$ cat config.mk
export PLATFORM = ihp-sg13g2
export DESIGN_NAME = spike_weight_streamer
export DESIGN_NICKNAME = d
export VERILOG_FILES = /design/src/rtl/spike_weight_streamer.sv
export SDC_FILE = /design/constraint.sdc
export NUM_CORES = 1
export LEC_CHECK = 0
export BUFFER_PORTS_ARGS = -buffer_cell sg13g2_buf_1
export CORE_MARGIN = 22
export CORE_UTILIZATION = 44
export CTS_BUF_LIST = sg13g2_buf_8
export DETAILED_ROUTE_END_ITERATION = 16
export GPL_ROUTABILITY_DRIVEN = 1
export GPL_TIMING_DRIVEN = 0
export HOLD_SLACK_MARGIN = 0.1
export MAX_ROUTING_LAYER = Metal4
export PLACE_DENSITY = 0.67
export REMOVE_ABC_BUFFERS = 1
export SETUP_SLACK_MARGIN = 0.15
export SYNTH_ARGS = -nofsm -noshare
export SYNTH_HDL_FRONTEND = slang
export SYNTH_SLANG_ARGS = --single-unit
$ cat constraint.sdc
create_clock -name clk -period 1.3 [get_ports clk]
set_input_delay 0.195 -clock clk [delete_from_list [all_inputs] [get_ports clk]]
set_output_delay 0.195 -clock clk [all_outputs]
set_load 0.005 [all_outputs]
$ cat src/rtl/spike_weight_streamer.sv
// Presynaptic fan-in stage: latches one spike vector per timestep and streams the weights of its
// active inputs as a burst of at least two beats. Define ZERO_WEIGHT_SKIP_EN to drop zero-weight inputs.
module spike_weight_streamer #(
  parameter int N_IN    = 16,
  parameter int DW      = 8,
  parameter int GAP_CYC = 20,
  localparam int AW     = $clog2(N_IN)
) (
  input  logic                 clk,
  input  logic                 rst_n,
  input  logic [N_IN-1:0]      spk_vec,
  input  logic                 spk_valid,
  output logic                 spk_ready,
  input  logic                 wr_en,
  input  logic [AW-1:0]        wr_addr,
  input  logic signed [DW-1:0] wr_data,
  output logic signed [DW-1:0] weight_out,
  output logic                 weight_valid_out,
  output logic                 weight_last_out,
  output logic                 busy,
  output logic                 ts_done
);

  localparam int CW = $clog2(N_IN + 1);
  localparam int GW = $clog2(GAP_CYC + 1);

  typedef enum logic [1:0] {S_IDLE, S_SCAN, S_PAD, S_GAP} state_t;

  state_t                state_q, state_d;
  logic [N_IN-1:0]       vec_q, vec_d;
  logic [AW-1:0]         idx_q, idx_d;
  logic [CW-1:0]         cnt_q, cnt_d;
  logic [GW-1:0]         gap_q, gap_d;
  logic signed [DW-1:0]  mem_q [N_IN];
  logic signed [DW-1:0]  mem_d [N_IN];
  logic signed [DW-1:0]  weight_q, weight_d;
  logic                  valid_q, valid_d;
  logic                  last_q, last_d;
  logic                  ready_q, ready_d;
  logic                  busy_q, busy_d;

  logic [N_IN-1:0]       eff_vec;
  logic [N_IN-1:0]       eff_in;
  logic [N_IN-1:0]       above_mask;
  logic                  rem;
  logic                  cur_active;

`ifdef ZERO_WEIGHT_SKIP_EN
  logic [N_IN-1:0] nz_mask;

  always_comb begin
    for (int i = 0; i < N_IN; i++) begin
      nz_mask[i] = (mem_q[i] != '0);
    end
  end

  assign eff_vec = vec_q & nz_mask;
  assign eff_in  = spk_vec & nz_mask;
`else
  assign eff_vec = vec_q;
  assign eff_in  = spk_vec;
`endif

  // rem looks only at inputs strictly above the one being scanned
  assign above_mask = {N_IN{1'b1}} << idx_q << 1;
  assign rem        = |(eff_vec & above_mask);
  assign cur_active = eff_vec[idx_q];

  always_comb begin
    state_d  = state_q;
    vec_d    = vec_q;
    idx_d    = idx_q;
    cnt_d    = cnt_q;
    gap_d    = gap_q;
    weight_d = '0;
    valid_d  = 1'b0;
    last_d   = 1'b0;

    mem_d = mem_q;
    if (wr_en && (32'(wr_addr) < N_IN)) begin
      mem_d[wr_addr] = wr_data;
    end

    case (state_q)
      S_IDLE: begin
        if (spk_valid && ready_q) begin
          vec_d   = spk_vec;
          idx_d   = '0;
          cnt_d   = '0;
          gap_d   = '0;
          state_d = (eff_in == '0) ? S_PAD : S_SCAN;
        end
      end

      S_SCAN: begin
        if (cur_active) begin
          weight_d = mem_q[idx_q];
          valid_d  = 1'b1;
          cnt_d    = cnt_q + 1'b1;
          if (!rem) begin
            if (cnt_q != '0) begin
              last_d  = 1'b1;
              state_d = S_GAP;
            end else begin
              state_d = S_PAD;
            end
          end else begin
            idx_d = idx_q + 1'b1;
          end
        end else if (!rem) begin
          state_d = S_PAD;
        end else begin
          idx_d = idx_q + 1'b1;
        end
      end

      // Pad with zero-weight beats so every burst is at least two beats long
      S_PAD: begin
        valid_d = 1'b1;
        cnt_d   = cnt_q + 1'b1;
        if (cnt_q != '0) begin
          last_d  = 1'b1;
          state_d = S_GAP;
        end
      end

      S_GAP: begin
        if (gap_q == GW'(GAP_CYC - 1)) begin
          gap_d   = '0;
          state_d = S_IDLE;
        end else begin
          gap_d = gap_q + 1'b1;
        end
      end

      default: state_d = S_IDLE;
    endcase

    ready_d = (state_d == S_IDLE);
    busy_d  = (state_d != S_IDLE);
  end

  always_ff @(posedge clk or negedge rst_n) begin
    if (!rst_n) begin
      state_q  <= S_IDLE;
      vec_q    <= '0;
      idx_q    <= '0;
      cnt_q    <= '0;
      gap_q    <= '0;
      weight_q <= '0;
      valid_q  <= 1'b0;
      last_q   <= 1'b0;
      ready_q  <= 1'b1;
      busy_q   <= 1'b0;
      for (int i = 0; i < N_IN; i++) begin
        mem_q[i] <= '0;
      end
    end else begin
      state_q  <= state_d;
      vec_q    <= vec_d;
      idx_q    <= idx_d;
      cnt_q    <= cnt_d;
      gap_q    <= gap_d;
      weight_q <= weight_d;
      valid_q  <= valid_d;
      last_q   <= last_d;
      ready_q  <= ready_d;
      busy_q   <= busy_d;
      mem_q    <= mem_d;
    end
  end

  assign spk_ready        = ready_q;
  assign weight_out       = weight_q;
  assign weight_valid_out = valid_q;
  assign weight_last_out  = last_q;
  assign ts_done          = last_q;
  assign busy             = busy_q;

endmodule
$ cat ihp-sg13g2_excerpts/config.mk
# Excerpt of ihp-sg13g2/config.mk
# A value set with ?= is a default, which the design's own settings replace.
export DONT_USE_CELLS += \
sg13g2_lgcp_1 \
sg13g2_sighold \
sg13g2_slgcp_1 \
sg13g2_dfrbp_2
export MIN_ROUTING_LAYER    ?= Metal2
export MAX_ROUTING_LAYER    ?= Metal5
$ cat ihp-sg13g2_excerpts/tech.lef
# Excerpt of ihp-sg13g2/lef/sg13g2_tech.lef
LAYER Metal2
  TYPE ROUTING ;
  DIRECTION VERTICAL ;
  PITCH 0.48 ;
  WIDTH 0.20 ;
END Metal2
LAYER Metal3
  TYPE ROUTING ;
  DIRECTION HORIZONTAL ;
  PITCH 0.42 ;
  WIDTH 0.20 ;
END Metal3
LAYER Metal4
  TYPE ROUTING ;
  DIRECTION VERTICAL ;
  PITCH 0.48 ;
  WIDTH 0.20 ;
END Metal4
LAYER Metal5
  TYPE ROUTING ;
  DIRECTION HORIZONTAL ;
  PITCH 0.42 ;
  WIDTH 0.20 ;
END Metal5
# Excerpt of ihp-sg13g2/lef/sg13g2_stdcell.lef
SITE CoreSite
  CLASS CORE ;
  SIZE 0.48 BY 3.78 ;
END CoreSite
$ cat ihp-sg13g2_excerpts/setRC.tcl
# Excerpt of ihp-sg13g2/setRC.tcl
# Resistance in kohm and capacitance in pF, per um of wire. Final timing uses extracted values instead.
set_layer_rc -layer Metal2 -resistance 2.53519E-03 -capacitance 1.69121E-04
set_layer_rc -layer Metal3 -resistance 1.54329E-03 -capacitance 1.82832E-04
set_layer_rc -layer Metal4 -resistance 6.31424E-04 -capacitance 1.66454E-04
set_layer_rc -layer Metal5 -resistance 6.84051E-04 -capacitance 8.57431E-05
set_wire_rc -signal -resistance 2.07259E-03 -capacitance 1.73072E-04
set_wire_rc -clock -resistance 2.48603E-03 -capacitance 1.44812E-04
$ cat ihp-sg13g2_excerpts/cells.lib
/* An excerpt, not the whole library; the values are those that the flow read. Cells: for some kinds
   of gate, the type with the most total area after synthesis (run 1). Some cells of the worst setup
   path after synthesis (run 1) are included. Some of that path's arcs have their delay table, with
   only the index points near the path's slews and loads. Of an arc's conditions, only those that
   set its delay on the path are kept. Further tables are examples, with their first few index
   points only. Other cells, attributes and tables are omitted. */
/* ihp-sg13g2/lib/sg13g2_stdcell_typ_1p20V_25C.lib */
library (sg13g2_stdcell_typ_1p20V_25C) {
  delay_model : table_lookup;
  capacitive_load_unit (1,pf);
  leakage_power_unit : "1pW";
  time_unit : "1ns";
  voltage_unit : "1V";
  input_threshold_pct_fall : 50;
  input_threshold_pct_rise : 50;
  nom_temperature : 25;
  nom_voltage : 1.2;
  output_threshold_pct_fall : 50;
  output_threshold_pct_rise : 50;
  slew_lower_threshold_pct_fall : 20;
  slew_lower_threshold_pct_rise : 20;
  slew_upper_threshold_pct_fall : 80;
  slew_upper_threshold_pct_rise : 80;
  operating_conditions (sg13g2_stdcell_typ_1p20V_25C) {
    process : 1;
    temperature : 25;
    voltage : 1.2;
  }
  power_lut_template (POWER_7x7ds1) {
    variable_1 : input_transition_time;
    variable_2 : total_output_net_capacitance;
  }
  lu_table_template (TIMING_DELAY_7x7ds1) {
    variable_1 : input_net_transition;
    variable_2 : total_output_net_capacitance;
  }
  power_lut_template (passive_POWER_7x1ds1) {
    variable_1 : input_transition_time;
  }
  cell (sg13g2_a22oi_1) {
    area : 10.8486;
    pin (Y) {
      direction : "output";
      function : "!((A1*A2)+(B1*B2))";
      max_capacitance : 0.3;
      timing () {
        related_pin : "B1";
        timing_sense : negative_unate;
        timing_type : combinational;
        when : "(A1 * !A2)";
        cell_rise (TIMING_DELAY_7x7ds1) {
          index_1 ("0.0186, 0.0966, 0.174");
          index_2 ("0.001, 0.0234, 0.039");
          values ( \
            "0.0570122, 0.189285, 0.279486", \
            "0.0875936, 0.225227, 0.315707", \
            "0.108453, 0.259634, 0.350844" \
          );
        }
      }
    }
    pin (A1) {
      direction : "input";
      capacitance : 0.00310361;
      rise_capacitance : 0.00308057;
      fall_capacitance : 0.00312665;
    }
    pin (A2) {
      direction : "input";
      capacitance : 0.00309569;
      rise_capacitance : 0.00314706;
      fall_capacitance : 0.00304433;
    }
    pin (B1) {
      direction : "input";
      capacitance : 0.00303787;
      rise_capacitance : 0.00317505;
      fall_capacitance : 0.0029007;
    }
    pin (B2) {
      direction : "input";
      capacitance : 0.00301539;
      rise_capacitance : 0.00307879;
      fall_capacitance : 0.002952;
    }
  }
  cell (sg13g2_buf_1) {
    area : 7.2576;
    cell_leakage_power : 110.317;
    pin (X) {
      direction : "output";
      function : "A";
      max_capacitance : 0.3;
    }
    pin (A) {
      direction : "input";
      capacitance : 0.00226339;
      rise_capacitance : 0.00229273;
      fall_capacitance : 0.00223405;
    }
  }
  cell (sg13g2_buf_4) {
    area : 14.5152;
    pin (X) {
      direction : "output";
      function : "A";
      max_capacitance : 1.2;
      timing () {
        related_pin : "A";
        timing_sense : positive_unate;
        timing_type : combinational;
        cell_fall (TIMING_DELAY_7x7ds1) {
          index_1 ("0.0186, 0.0966");
          index_2 ("0.001, 0.0936");
          values ( \
            "0.0624446, 0.126646", \
            "0.0998451, 0.165055" \
          );
        }
      }
    }
    pin (A) {
      direction : "input";
      capacitance : 0.00370215;
      rise_capacitance : 0.0038592;
      fall_capacitance : 0.00354511;
    }
  }
  cell (sg13g2_dfrbpq_1) {
    area : 48.9888;
    cell_leakage_power : 510.516;
    pin (Q) {
      direction : "output";
      function : "IQ";
      max_capacitance : 0.3;
    }
    pin (CLK) {
      direction : "input";
      capacitance : 0.00276968;
      rise_capacitance : 0.00296935;
      fall_capacitance : 0.00253673;
      internal_power () {
        rise_power (passive_POWER_7x1ds1) {
          index_1 ("0.0186, 0.0966, 0.174");
          values ( \
            "0.0110468, 0.0106605, 0.0106869" \
          );
        }
      }
    }
    pin (D) {
      direction : "input";
      capacitance : 0.00141962;
      rise_capacitance : 0.00140953;
      fall_capacitance : 0.00142972;
    }
    pin (RESET_B) {
      direction : "input";
      capacitance : 0.00508666;
      rise_capacitance : 0.00509659;
      fall_capacitance : 0.00507838;
    }
    ff (IQ,IQN) {
      clear : "RESET_B'";
      clocked_on : "CLK";
      next_state : "D";
    }
  }
  cell (sg13g2_mux2_1) {
    area : 18.144;
    cell_leakage_power : 246.339;
    pin (X) {
      direction : "output";
      function : "(!S*A0)+(S*A1)";
      max_capacitance : 0.3;
      timing () {
        related_pin : "S";
        timing_sense : negative_unate;
        timing_type : combinational;
        when : "(A0 * !A1)";
        cell_fall (TIMING_DELAY_7x7ds1) {
          index_1 ("0.0966, 0.174, 0.3294");
          index_2 ("0.001, 0.0234, 0.039");
          values ( \
            "0.171992, 0.237997, 0.274246", \
            "0.193266, 0.259153, 0.295551", \
            "0.223782, 0.289763, 0.326061" \
          );
        }
      }
      internal_power () {
        related_pin : "S";
        rise_power (POWER_7x7ds1) {
          index_1 ("0.0186, 0.0966, 0.174");
          index_2 ("0.001, 0.0234, 0.039");
          values ( \
            "0.00907677, 0.00945737, 0.00948487", \
            "0.00898543, 0.00934673, 0.00940513", \
            "0.00895423, 0.00924473, 0.00930633" \
          );
        }
      }
    }
    pin (A0) {
      direction : "input";
      capacitance : 0.00278055;
      rise_capacitance : 0.00282301;
      fall_capacitance : 0.00273808;
    }
    pin (A1) {
      direction : "input";
      capacitance : 0.00288461;
      rise_capacitance : 0.0029269;
      fall_capacitance : 0.00284232;
    }
    pin (S) {
      direction : "input";
      capacitance : 0.00505031;
      rise_capacitance : 0.00509659;
      fall_capacitance : 0.00500403;
    }
  }
  cell (sg13g2_nand3b_1) {
    area : 12.7008;
    pin (Y) {
      direction : "output";
      function : "!(!A_N*B*C)";
      max_capacitance : 0.3;
      timing () {
        related_pin : "B";
        timing_sense : negative_unate;
        timing_type : combinational;
        cell_fall (TIMING_DELAY_7x7ds1) {
          index_1 ("0.0186, 0.0966");
          index_2 ("0.001, 0.0234");
          values ( \
            "0.0562315, 0.19242", \
            "0.0810279, 0.225939" \
          );
        }
      }
    }
    pin (A_N) {
      direction : "input";
      capacitance : 0.00222256;
      rise_capacitance : 0.00225252;
      fall_capacitance : 0.00219259;
    }
    pin (B) {
      direction : "input";
      capacitance : 0.00297309;
      rise_capacitance : 0.00307879;
      fall_capacitance : 0.00286738;
    }
    pin (C) {
      direction : "input";
      capacitance : 0.00298984;
      rise_capacitance : 0.00311115;
      fall_capacitance : 0.00286853;
    }
  }
  cell (sg13g2_nor2b_2) {
    area : 12.7008;
    pin (Y) {
      direction : "output";
      function : "!(A+!B_N)";
      max_capacitance : 0.6;
      timing () {
        related_pin : "B_N";
        timing_sense : positive_unate;
        timing_type : combinational;
        cell_rise (TIMING_DELAY_7x7ds1) {
          index_1 ("0.0186, 0.0966");
          index_2 ("0.001, 0.0468");
          values ( \
            "0.0785573, 0.213982", \
            "0.116584, 0.252127" \
          );
        }
      }
    }
    pin (A) {
      direction : "input";
      capacitance : 0.00567165;
      rise_capacitance : 0.00582798;
      fall_capacitance : 0.00551533;
    }
    pin (B_N) {
      direction : "input";
      capacitance : 0.00268047;
      rise_capacitance : 0.00272502;
      fall_capacitance : 0.00263592;
    }
  }
  cell (sg13g2_o21ai_1) {
    area : 9.072;
    cell_leakage_power : 126.64;
    pin (Y) {
      direction : "output";
      function : "!((A1+A2)*B1)";
      max_capacitance : 0.3;
      timing () {
        related_pin : "A2";
        timing_sense : negative_unate;
        timing_type : combinational;
        cell_fall (TIMING_DELAY_7x7ds1) {
          index_1 ("0.0186, 0.0966, 0.174");
          index_2 ("0.001, 0.0234, 0.039");
          values ( \
            "0.0393224, 0.133673, 0.19786", \
            "0.0625656, 0.168741, 0.233757", \
            "0.0752713, 0.197652, 0.26575" \
          );
        }
      }
    }
    pin (A1) {
      direction : "input";
      capacitance : 0.00337155;
      rise_capacitance : 0.00346418;
      fall_capacitance : 0.00327892;
    }
    pin (A2) {
      direction : "input";
      capacitance : 0.0033406;
      rise_capacitance : 0.00352754;
      fall_capacitance : 0.00315366;
    }
    pin (B1) {
      direction : "input";
      capacitance : 0.00320963;
      rise_capacitance : 0.00329962;
      fall_capacitance : 0.00311964;
    }
  }
}
# Word-level counts from Yosys, hierarchy flattened

Index checks and enable logic that the tools add are counted.

Bits in registers: 172
Word-level logic and storage cells: 92
Input port bits: 32
Output and inout bits: 13

Reduce and logical (&&, ||, !) cells: 15
Shift operators: 1
Add/subtract/negate cells: 3
Mux-type cells: 33
Bitwise logic cells: 3
$lt $le $gt $ge: 4
Eq/ne operators: 7

Operators by type and width:

| kind                    | number |
|---|---|
| $bwmux W128             | 1 |
| $mux W8                 | 5 |
| $bmux W8 S4             | 1 |
| $demux W8 S4            | 1 |
| $and A16 B16 Y16        | 1 |
| $logic_not A16 Y1       | 1 |
| $reduce_or A16 Y1       | 1 |
| $shl A16 B4 Y15 const A | 1 |
| $mux W5                 | 3 |
| $pmux W5 S3             | 1 |
| $mux W2                 | 7 |
| $add A5 B1 Y5 const B   | 2 |
| $ge A5 B5 Y1 const B    | 2 |
| $not A4 Y5              | 2 |
| $pmux W5 S2             | 1 |
| $mux W4                 | 2 |
| $pmux W2 S4             | 1 |
| $pmux W4 S2             | 1 |
| $mux W1                 | 6 |
| $ne A2 B2 Y1 const B    | 3 |
| $reduce_and A3 Y1       | 2 |
| $reduce_bool A2 Y1      | 3 |
| $eq A5 B5 Y1 const B    | 1 |
| $lt A4 B5 Y1 const B    | 1 |
| 11 further kinds        | 16 |

# Longest topological paths before layout

Gate-level depths: netlist (run 1).

Depth in word-level cells: 7
Gate-level depth with buffers: 9
Mapped depth without buffers: 6

# Worst setup path before layout (run 1)

OpenSTA, ideal clock, no wires.

Path kind: reg2reg
Start point: register idx_q[0]
End point: register idx_q[0]
Slack: 73 ps
Stages on the path, launching flop included: 10
Data arrival time: 1105 ps
Data required time: 1178 ps
Buffers on the path: 3
Setup time: 122 ps
Clock period less this slack: 1227 ps
Path through: dfrbpq_1 -> buf_16 -> buf_16 -> nor2b_2 -> o21ai_1 -> a22oi_1 -> nand3b_1 -> buf_4 -> o21ai_1 -> mux2_1

Word-level cells in the longest chain between the ends: 5
Elaborated cells between the ends (all ways): 8
Those cells by class: add/sub: 1; eq/ne: 1; shift: 1; mux: 2; bitwise: 1; reduce/logical: 2

RTL lines:

| element                            | line | source |
|---|---|---|
| start: declaration                 | 31   | `logic [AW-1:0] idx_q, idx_d;` |
| start signal: assignment           | 161  | `idx_q <= idx_d;` |
| $shl A16 B4 Y15                    | 65   | `assign above_mask = {N_IN{1'b1}} << idx_q << 1;` |
| $and A16 B16 Y16                   | 66   | `assign rem = \|(eff_vec & above_mask);` |
| $reduce_or A16 Y1                  | 66   |  |
| $ne A2 B2 Y1 (no source line)      | -    |  |
| $reduce_and A3 Y1 (no source line) | -    |  |

Several ways; a longest one is shown, not always the timed one. The select of a mux whose other input is x is not followed.
A chain may end at the register's enable or synchronous reset.

# Worst setup path in the final report (run 1)

Start point: register idx_q[0]
End point: register last_q, in the netlist ts_done

Word-level cells in the longest chain between the ends: 6
Elaborated cells between the ends (all ways): 8
Those cells by class: shift: 1; mux: 5; bitwise: 1; reduce/logical: 1

RTL lines:

| element                | line | source |
|---|---|---|
| $shl A16 B4 Y15        | 65   |  |
| $and A16 B16 Y16       | 66   |  |
| $reduce_or A16 Y1      | 66   |  |
| $mux W1                | 100  | `if (!rem) begin` |
| $mux W1 *              | 96   | `if (cur_active) begin` |
| $pmux W1 S2 *          | 84   | `case (state_q)` |
| net last_d             | 38   | `logic last_q, last_d;` |
| end signal: assignment | 166  | `last_q <= last_d;` |
| end: declaration       | 38   |  |

The timed path passes the listed nets; every way through them passes the cells marked *. The select of a mux whose other input is x is not followed.

# Cells and area after synthesis (run 1), for the excerpt's cell types

Instances and area:

| library cell                  | number | total area (sq um) |
|---|---|---|
| dfrbpq_1                      | 172    | 8426.1 |
| mux2_1                        | 146    | 2649.0 |
| buf_1                         | 44     | 319.3 |
| o21ai_1                       | 22     | 199.6 |
| buf_4                         | 6      | 87.1 |
| a22oi_1                       | 6      | 65.1 |
| nand3b_1                      | 2      | 25.4 |
| nor2b_2                       | 1      | 12.7 |
| types not in the excerpt (25) | 193    | 3117.1 |
| all cells                     | 592    | 14901.4 |

# Worst setup path after synthesis (run 1), arc by arc

OpenSTA, ideal clock, no wires.

Path kind: reg2reg
Launch clock arrival: 0.0000 ns

Arc by arc:

| library cell | timing arc | edges      | input transition (ns) | fanout | load (pF) | arc delay (ns) | output arrival (ns) |
|---|---|---|---|---|---|---|---|
| dfrbpq_1     | CLK->Q     | rise->rise | 0.0000                | 1      | 0.0173    | 0.1948         | 0.1948 |
| buf_16       | A->X       | rise->rise | 0.0798                | 7      | 0.0589    | 0.0971         | 0.2920 |
| buf_16       | A->X       | rise->rise | 0.0311                | 10     | 0.0483    | 0.0714         | 0.3634 |
| nor2b_2      | B_N->Y     | rise->rise | 0.0265                | 1      | 0.0035    | 0.0899         | 0.4532 |
| o21ai_1      | A2->Y      | rise->fall | 0.0408                | 1      | 0.0029    | 0.0542         | 0.5075 |
| a22oi_1      | B1->Y      | fall->rise | 0.0404                | 1      | 0.0031    | 0.0780         | 0.5855 |
| nand3b_1     | B->Y       | rise->fall | 0.0692                | 1      | 0.0036    | 0.0884         | 0.6739 |
| buf_4        | A->X       | fall->fall | 0.0618                | 7      | 0.0202    | 0.0966         | 0.7705 |
| o21ai_1      | A1->Y      | fall->rise | 0.0317                | 3      | 0.0117    | 0.1466         | 0.9170 |
| mux2_1       | S->X       | rise->fall | 0.1503                | 1      | 0.0014    | 0.1880         | 1.1050 |

Data arrival time: 1.1050 ns
Data required time: 1.1783 ns
Slack: 0.0733 ns

==> results.md, run 1 <==
- Core area: roughly 33000 sq um
- Startpoint class of the critical path: flop
- Cells after synthesis: 592
- Fin. max-slew vios: 0
- Pin count of the biggest net entering global routing: 17
- Synth Flop Type: dfrbpq_1
- Commonest non-fill, non-tap cell in the layout: dfrbpq_1
- Clk sinks: 172
- Yosys cell types: 33
- Clock slew at reported path FFs: 0.03 ns
- # Taps: 0
- Worst-Margin Slew: 0.429 ns
- Failing checks: max-fanout violations, negative setup slack
- First-pass GRT wire length: 43700 microns
- Skew-Pair Late Insertion Delay: ~0.30 ns
- Die height: between 200 and 250 microns
- Slew margin rel.: just over 80%
- Post-route setup slack: -0.201 ns
- P&R area growth vs syn: 18.1%
- Die area: 52000 sq um
- Vias in the first global route: 5745
- Vias: 5404
- Fin cells: 760
- Via density: 7.11
- RSZ-0062 raised after global routing: yes
- Simple-gate area share of the yosys netlist: under 10%
- Clk buf depth: 3
- Remaining DRCs: 0
- H-tree lvl count: 5
- Worst Path Max Fanout: 5
- Hold/Removal Path Class: in -> reg
- Max Freq: 0.666 GHz
- Post-synthesis xor/xnor area fraction: 0.0974%
- CTS tree: built
- Status: complete, but fails checks
- Max-fanout violation count: 1
- Initial antenna violation count: 0
- Fin crit share: 115%
- Layout Nets: 782
- Post-synthesis sequential area ratio: a little under three fifths
- Worst Clk Skew: 0.00642 ns
- Iteration-0 DRC Markers: 322
- Synth Area per Inst: 25.2 sq um
- Placed cells: 647
- Pwr Total: 19800 uW
- Final ANT Viol Nets: 0
- Die width: 228 microns
- Syn. warnings: 1
- Compound-Gate Fraction of Synth Area: approximately 3.1%
- Power density cells: 1130 nW/um^2
- Share of post-route cells with drive strength above 1: between 10% and 20%
- Gr usage total: 10.3%
- Post-Synthesis Cell Area: between 10000 and 15000 sq um
- Pre-antenna DRT Iters: 4
- WL per Instance: 38.4 microns
- Fin util: 52.8%
- Largest family of logic cells by synthesized area: multiplexers
- WP data required: approximately 1.5 ns
- Cts bufs inserted: 49
- Antenna Cells: 0
- Crit end category: flop
- Initial Util: about 45%
- Mux contribution to synthesized area: between 20 and 30%
- GRT overflow: 0
- Leak pwr: 1.14 uW
- # fillers: 1658
- Final Hold Viols: 0
- Setup violators final: 20
- GP Congestion: between 0.6 and 0.7
- CTS root buffer: buf_8
- CP arrival: 1.68 ns
- DP Wirelength: about 19000 microns
- IO Count: 45
- Maxcap violations: 0
- Final wirelength: a little under 30000 microns
- Commonest cells after routing, fill and taps aside: dfrbpq_1, mux2_1, buf_1
- Maximum vdd drop: 0.0153 V
- Pre-CTS setup slack: -1.40 ns
- Post-layout minimum cycle time: roughly 1.5 ns
- WS Path Type: reg -> reg
- Flops & latches, synth: roughly 170
- # port buffers: 44
- Cell Rows: 48
[worst max-delay path: stages (launching register included)]
cell	delay [ns]
dfrbpq_2	0.19
buf_8	0.08
buf_16	0.07
buf_16	0.07
buf_1	0.07
mux4_1	0.11
mux2_1	0.12
a22oi_1	0.11
buf_8	0.11
buf_16	0.07
buf_1	0.08
buf_8	0.08
or3_1	0.13
a21oi_1	0.07
[registers in the layout (all words and copies together), names as in the netlist]
signal and count:
cnt_q 5, idx_q 4, mem_q 128, ts_done 1, eff_vec 16, spk_ready 1
state_q 2, busy 1, weight_out 8, gap_q 5, weight_valid_out 1
[area by class of cell]
cell class | instances | area [sq um] | share of cell area [%]
Timing Repair Buffer | 169 | 1970 | 11.2
Clock inverter | 12 | 65.3 | 0.371
Multi-Input combinational cell | 349 | 5920 | 33.6
Sequential cell | 172 | 8430 | 47.9
Inverter | 9 | 56.2 | 0.320
Clock buffer | 49 | 1160 | 6.57
[worst paths after layout]
kind,startpoint,endpoint,slack [ns],cells after the start
worst max register to register,idx_q[0],ts_done,-0.20,13
worst min-delay path,spk_vec[5],eff_vec[5],0.12,2
worst min register to register,cnt_q[4],cnt_q[4],0.30,1
worst max-delay path,idx_q[0],ts_done,-0.20,13
max in group asynchronous,rst_n,mem_q[20],0.31,5
min in group asynchronous,rst_n,eff_vec[7],0.41,3
[what timing repair did]
item                                    CTS  global route
gates resized for setup                  92            19
hold buffers                             15             1
hold endpoints to repair                 15             1
endpoints found under the setup margin  135            57
setup buffers                            21            15
pin swaps                                21            13
[Yosys cell counts (3+ instances only)]
| master | number | area, sq um |
|---|---|---|
| a21o_1 | 5 | 63.5 |
| a21oi_1 | 10 | 90.7 |
| a221oi_1 | 3 | 43.5 |
| a22oi_1 | 6 | 65.1 |
| and2_1 | 4 | 36.3 |
| buf_1 | 44 | 319 |
| buf_2 | 8 | 72.6 |
| buf_4 | 6 | 87.1 |
| dfrbpq_1 | 172 | 8430 |
| inv_1 | 7 | 38.1 |
| mux2_1 | 146 | 2650 |
| mux4_1 | 44 | 1680 |
| nand2_1 | 18 | 131 |
| nand2b_1 | 10 | 90.7 |
| nand3_1 | 13 | 118 |
| nand4_1 | 4 | 43.5 |
| nor2_1 | 21 | 152 |
| nor2b_1 | 15 | 136 |
| nor3_1 | 9 | 81.6 |
| nor4_1 | 6 | 65.3 |
| o21ai_1 | 22 | 200 |
[power breakdown]
part	total, uW	internal (uW)	switching, uW
Clock	4340	2790	1550
Combinational	5860	3660	2200
Sequential	9640	9050	593
Total	19800	15500	4350
[logic make-up after synthesis]
| group | count (synthesis) |
|---|---|
| flip-flops | 172 |
| XOR/XNOR | 1 |
| multiplexers | 190 |
| buffers and inverters | 71 |
| AO/OA/AOI/OAI | 46 |
| AND/OR/NAND/NOR | 112 |
[layer usage]
metal / track usage [%] / vias up / wire (microns)
Metal1: - / 2671 / -
Metal3: 12.0 / 134 / 13200
Metal5: - / - / 0
Metal4: 0 / 0 / 905
Metal2: 18.3 / 2599 / 15100
[per-stage QoR]
step	TNS, ns	hold slack, ns	area, sq um
after floorplan	-21.73	0.270	14300
after global placement	-577.79	0.291	14600
after detailed placement	-64.50	0.298	15100
after CTS	-2.17	0.102	17300
after global routing	-3.98	0.0977	17600
final	-2.65	0.120	17600
No activity file was read; power rests on OpenSTA's default activity.
==> run 2, diff against run 1 <==
Settings changed: CELL_PAD_IN_SITES_DETAIL_PLACEMENT from default to 1, CELL_PAD_IN_SITES_GLOBAL_PLACEMENT from default to 1, CORE_UTILIZATION 44 to 48, PLACE_DENSITY 0.67 to 0.81.
==> results.md, run 2 (same netlist as run 1, synthesis figures left out) <==
- DP Wirelength: 20300 microns
- # Taps: 0
- Final wirelength: 30300 microns
- Fin crit share: 117%
- Max-fanout violation count: 1
- WP buf/inv: 4
- Worst Clk Skew: 0.00985 ns
- Crit end category: flop
- Status: complete, but fails checks
- Crit path depth: 9
- Post-layout minimum cycle time: 1.52 ns
- Final ANT Viol Nets: 0
- Commonest non-fill, non-tap cell in the layout: dfrbpq_1
- Max Freq: 0.656 GHz
- Initial antenna violation count: 0
- Worst Setup SP: idx_q[0]
- Final setup TNS: -1.95 ns
- Comb power frac: 29.0%
- WL per Instance: 40.4 microns
- Int Pwr: 15300 uW
- Terminus of the critical flop-to-flop path: idx_q[1]
- Share of post-route cells with drive strength above 1: 16.3%
- Sequential share of power: between 40% and 50%
- Largest register FFs: 128
- CP delay by family, top: compound AO/OA/AOI/OAI gates
- Slew margin rel.: 81.9%
- Post-route setup slack: -0.224 ns
- Setup violators final: 15
- Fin. max-slew vios: 0
- Top reg by flops: mem_q
- Power density cells: 1140 nW/um^2
- Maxcap violations: 0
- Worst path max stage delay: 0.21 ns
- Worst Path Max Fanout: 7
- Remaining DRCs: 0
- GRT overflow: 0
- Gr usage total: 11.4%
- Vias in the first global route: 5936
- Switching part of the total power: approximately 23%
- Failing checks: max-fanout violations, negative setup slack
- CP Capture Point: idx_q[1]
- Leak pwr: 0.897 uW
- WS Path Type: reg -> reg
- Pin count of the biggest net entering global routing: 17
- Pre-antenna DRT Iters: 4
- Clk buf depth: 3
- RSZ-0062 raised after global routing: yes
- Die area: between 40000 and 50000 sq um
- WHS Path Cells: 2
- Hold/Removal Path Class: in -> reg
- Commonest cells after routing, fill and taps aside: dfrbpq_1, mux2_1, buf_1
- First-pass GRT wire length: 45400 microns
- Design area: between 15000 and 20000 sq um
- DP Area: between 15000 and 20000 sq um
- Iteration-0 DRC Markers: 275
- Skew-Pair Late Insertion Delay: slightly above 0.3 ns
- Pre-CTS setup slack: -1.29 ns
- Clk sinks: approximately 170
- GP Congestion: 0.623
- H-tree lvl count: 5
- CTS root buffer: buf_8
- Clock Power Share: 22.2%
- # port buffers: 44
- Layout Nets: between 700 and 800
- Worst reg-to-reg setup slack: -0.22 ns
- WL Metal4: about 580 microns
- Antenna Cells: 0
- Fin cells: 750
- Via density: 7.15
- Vias: 5366
- CTS tree: built
- Worst-Margin Slew: 0.454 ns
- Metal2 WL: 16500 microns
- Crit-path slowest cell: a221oi_1
- Cell Rows: 46
- Top Metal Used: Metal4
- P&R area growth vs syn: 16.8%
- Placed cells: 648
- WL Metal3: roughly 13000 microns
- WP data required: 1.45 ns
- Die height: 220 microns
- Sw Pwr: 4510 uW
- Worst path cell trace: buf_8, buf_4, inv_2, a221oi_1, a21oi_1, a21o_2, buf_2, o21ai_1, nand4_1
- Cts bufs inserted: between 40 and 50
- R2R cell count: 9
- CP arrival: 1.68 ns
- Die width: 220 microns
- Initial Util: 48.8%
- IO Count: 45
- Worst reg2reg path startpoint: idx_q[0]
- Startpoint class of the critical path: flop
- Maximum vdd drop: 0.00786 V
- Clock slew at reported path FFs: 0.03 ns
- Final Hold Viols: 0
- Hold Worst Slack: 0.120 ns
- Core area: between 30000 and 40000 sq um
==> run 2: power groups by stage <==
stage,Sequential [uW],Clock (uW),Combinational (uW)
after global routing,9770,4640,6110
after floorplan,9830,0,3320
after detailed placement,9680,0,4600
final,9670,4410,5750
after CTS,9640,4390,5450
after global placement,10200,0,4020
==> run 2: area by class of cell <==
| cell class | count | area (sq um) |
|---|---|---|
| Timing Repair Buffer | 159 | 1770 |
| Fill cell | 1683 | 13100 |
| Multi-Input combinational cell | 349 | 5930 |
| Clock inverter | 12 | 65.3 |
| Sequential cell | 172 | 8430 |
| Clock buffer | 49 | 1160 |
| Inverter | 9 | 56.2 |
==> run 2: worst min-delay path by stage <==
stage / startpoint / to / slack, ns
after global placement: cnt_q[4] / cnt_q[4] / 0.30
after CTS: spk_vec[14] / eff_vec[14] / 0.10
final: spk_vec[14] / eff_vec[14] / 0.12
after global routing: spk_vec[14] / eff_vec[14] / 0.11
after floorplan: cnt_q[4] / cnt_q[4] / 0.27
after detailed placement: cnt_q[4] / cnt_q[4] / 0.30
==> run 2: routing by layer <==
layer   GRT usage (%)  up-vias
Metal5              -        -
Metal4          0.101        0
Metal3           13.1       86
Metal2           20.5     2630
Metal1              -     2650
==> run 2: through the flow <==
step	util [%]	total power [uW]
2_1_floorplan	-	13200
3_3_place_gp	47.8	14200
3_5_place_dp	49.6	14300
4_1_cts	56.2	19500
5_1_grt	57.0	20500
6_report	57.0	19800
==> run 2: worst register-to-register path: stages (launching register included) <==
cell and delay, ns:
dfrbpq_2 0.20, buf_8 0.08, buf_4 0.14, inv_2 0.09
a221oi_1 0.21, a21oi_1 0.12, a21o_2 0.16, buf_2 0.11
o21ai_1 0.12, nand4_1 0.15
==> run 2: what timing repair did <==
action | 4_1_cts | 5_1_grt
pin swaps | 21 | 15
resized for setup | 88 | 14
hold endpoints to repair | 13 | 2
setup buffers | 17 | 10
cloned | 0 | 0
setup endpoints to repair | 103 | 79
hold buffers | 13 | 2
==> run 3, diff against run 2 <==
Settings changed: REMOVE_ABC_BUFFERS 1 to default.
==> results.md, run 3 (same netlist as run 1, synthesis figures left out) <==
- Terminus of the critical flop-to-flop path: idx_q[0]
- Hold endpoint: eff_vec[14]
- Sw Pwr: between 4000 and 5000 uW
- Clk sinks: 172
- Worst hold start: spk_vec[14]
- Worst reg2reg path startpoint: idx_q[3]
- # fillers: 1686
- IO Count: 45
- Final ANT Viol Nets: 0
- Fin crit share: 111%
- Gr usage total: a little under an eighth
- Iteration-0 DRC Markers: around 270
- Startpoint class of the critical path: flop
- Initial antenna violation count: 0
- Maxcap violations: 0
- Switching part of the total power: 22.9%
- Pre-CTS setup slack: -0.831 ns
- Status: complete, but fails checks
- Worst reg-to-reg setup slack: -0.14 ns
- Design area: 17900 sq um
- Cts bufs inserted: 49
- Fin. max-slew vios: 0
- CTS root buffer: buf_8
- CP arrival: 1.63 ns
- Fin util: 58.5%
- Largest register FFs: 128
- Worst path max stage delay: about 0.21 ns
- Final setup TNS: -1.39 ns
- WS Path Type: reg -> reg
- Antenna Cells: 0
- Syn nets: approximately 620
- CTS tree: built
- Die height: between 200 and 250 microns
- Final wirelength: between 30000 and 40000 microns
- Pwr Total: 20500 uW
- Die area: 48500 sq um
- Leak pwr: around 0.87 uW
- Remaining DRCs: 0
- R2R cell count: 10
- Clock slew at reported path FFs: 0.03 ns
- Failing checks: max-fanout violations, negative setup slack
- Max Freq: between 0.6 and 0.7 GHz
- Commonest non-fill, non-tap cell in the layout: dfrbpq_1
- Footprint of the multi-input gates: 5870 sq um
- Cell Rows: 46
- Skew-Pair Late Insertion Delay: 0.31 ns
- Register area: 8430 sq um
- Crit end category: flop
- Via density: approximately 7.1
- Worst Clk Skew: ~0.010 ns
- P&R area growth vs syn: 19.8%
- Worst-Margin Slew: 0.317 ns
- GRT overflow: 0
- Maximum vdd drop: 0.0130 V
- Initial Util: 48.8%
- Commonest cells after routing, fill and taps aside: dfrbpq_1, mux2_1, buf_1
- Top reg by flops: mem_q
- Slew margin rel.: 87.3%
- Int Pwr: 15800 uW
- Pre-antenna DRT Iters: 4
- Die width: between 200 and 250 microns
- Layout Nets: 804
- Power density cells: 1150 nW/um^2
- # port buffers: 34
- Setup violators final: 17
- WHS Path Cells: 2
- RSZ-0062 raised after global routing: yes
- Worst Path Max Fanout: 8
- Worst path cell trace: buf_8, buf_8, inv_4, buf_16, o21ai_1, a21o_1, nand3b_1, buf_4, o21ai_1, mux2_1
- Share of post-route cells with drive strength above 1: between 10% and 20%
- First-pass GRT wire length: ~46000 microns
- H-tree lvl count: 5
- Clk buf depth: 3
- Clock Power Share: 21.4%
- Crit-path slowest cell: mux2_1
- Vias in the first global route: between 6000 and 7000
- Sequential share of power: 46.9%
- DP Area: 15600 sq um
- Core area: 30500 sq um
- Post-route setup slack: -0.143 ns
- WL per Instance: 39.6 microns
- Hold/Removal Path Class: in -> reg
- Max-fanout violation count: 1
- WP data required: 1.49 ns
- Pin count of the biggest net entering global routing: 17
- # Taps: 0
- GP Congestion: 0.644
- DP Wirelength: 21900 microns
- Final Hold Viols: 0
- Vias: 5596
- Comb power frac: a little under a third
- Post-layout minimum cycle time: between 1 and 1.5 ns
-- run 3: how the worst max path moves through the flow --
stage	end	depth (start not counted)	start
global route	cnt_q[3]	9	idx_q[0]
floorplan	idx_q[0]	9	idx_q[0]
finish	idx_q[0]	10	idx_q[3]
CTS	idx_q[3]	11	idx_q[0]
global placement	eff_vec[4]	1	rst_n
detailed placement	weight_out[2]	8	idx_q[1]
-- run 3: per-layer routing --
layer | GRT usage, % | wire, microns | vias up
Metal3 | 12.4 | 12500 | 141
Metal5 | - | 0 | -
Metal4 | 0.101 | 837 | 0
Metal2 | 22.6 | 17700 | 2734
Metal1 | - | - | 2721
-- run 3: through the flow --
step,std cells,hold slack (ns)
2_1_floorplan,592,0.270
3_3_place_gp,626,0.291
3_5_place_dp,679,0.293
4_1_cts,772,0.100
5_1_grt,783,0.104
6_report,783,0.104
-- run 3: timing repair --
item | CTS | global route
setup buffers | 26 | 8
setup endpoints to repair | 41 | 38
hold buffers | 5 | 3
hold endpoints to repair | 5 | 3
pin swaps | 19 | 14
gates resized for setup | 73 | 21
-- run 3: power groups by stage --
stage,sequential (uW),combinational [uW],clock [uW]
3_3_place_gp,9700,4770,0
6_report,9630,6510,4400
2_1_floorplan,9460,3900,0
5_1_grt,9730,6860,4650
3_5_place_dp,9690,5090,0
4_1_cts,9620,6130,4410
-- run 3: final cells by class --
type	count	share of cell area [%]
inverter	9	0.335
timing repair buffer	129	8.48
clock inverter	13	0.396
clock buffer	49	6.47
sequential	172	47.2
multi-input combinational	349	32.9
buffer	62	4.21
-- run 3: worst max-delay path, delay by kind of cell, from the launching register on --
family	cells	cell delay, ns
and+or+nand+nor	1	0.11
muxes	1	0.21
buffers and inverters	5	0.38
AOI/OAI and AO/OA	3	0.43
DFF	1	0.19
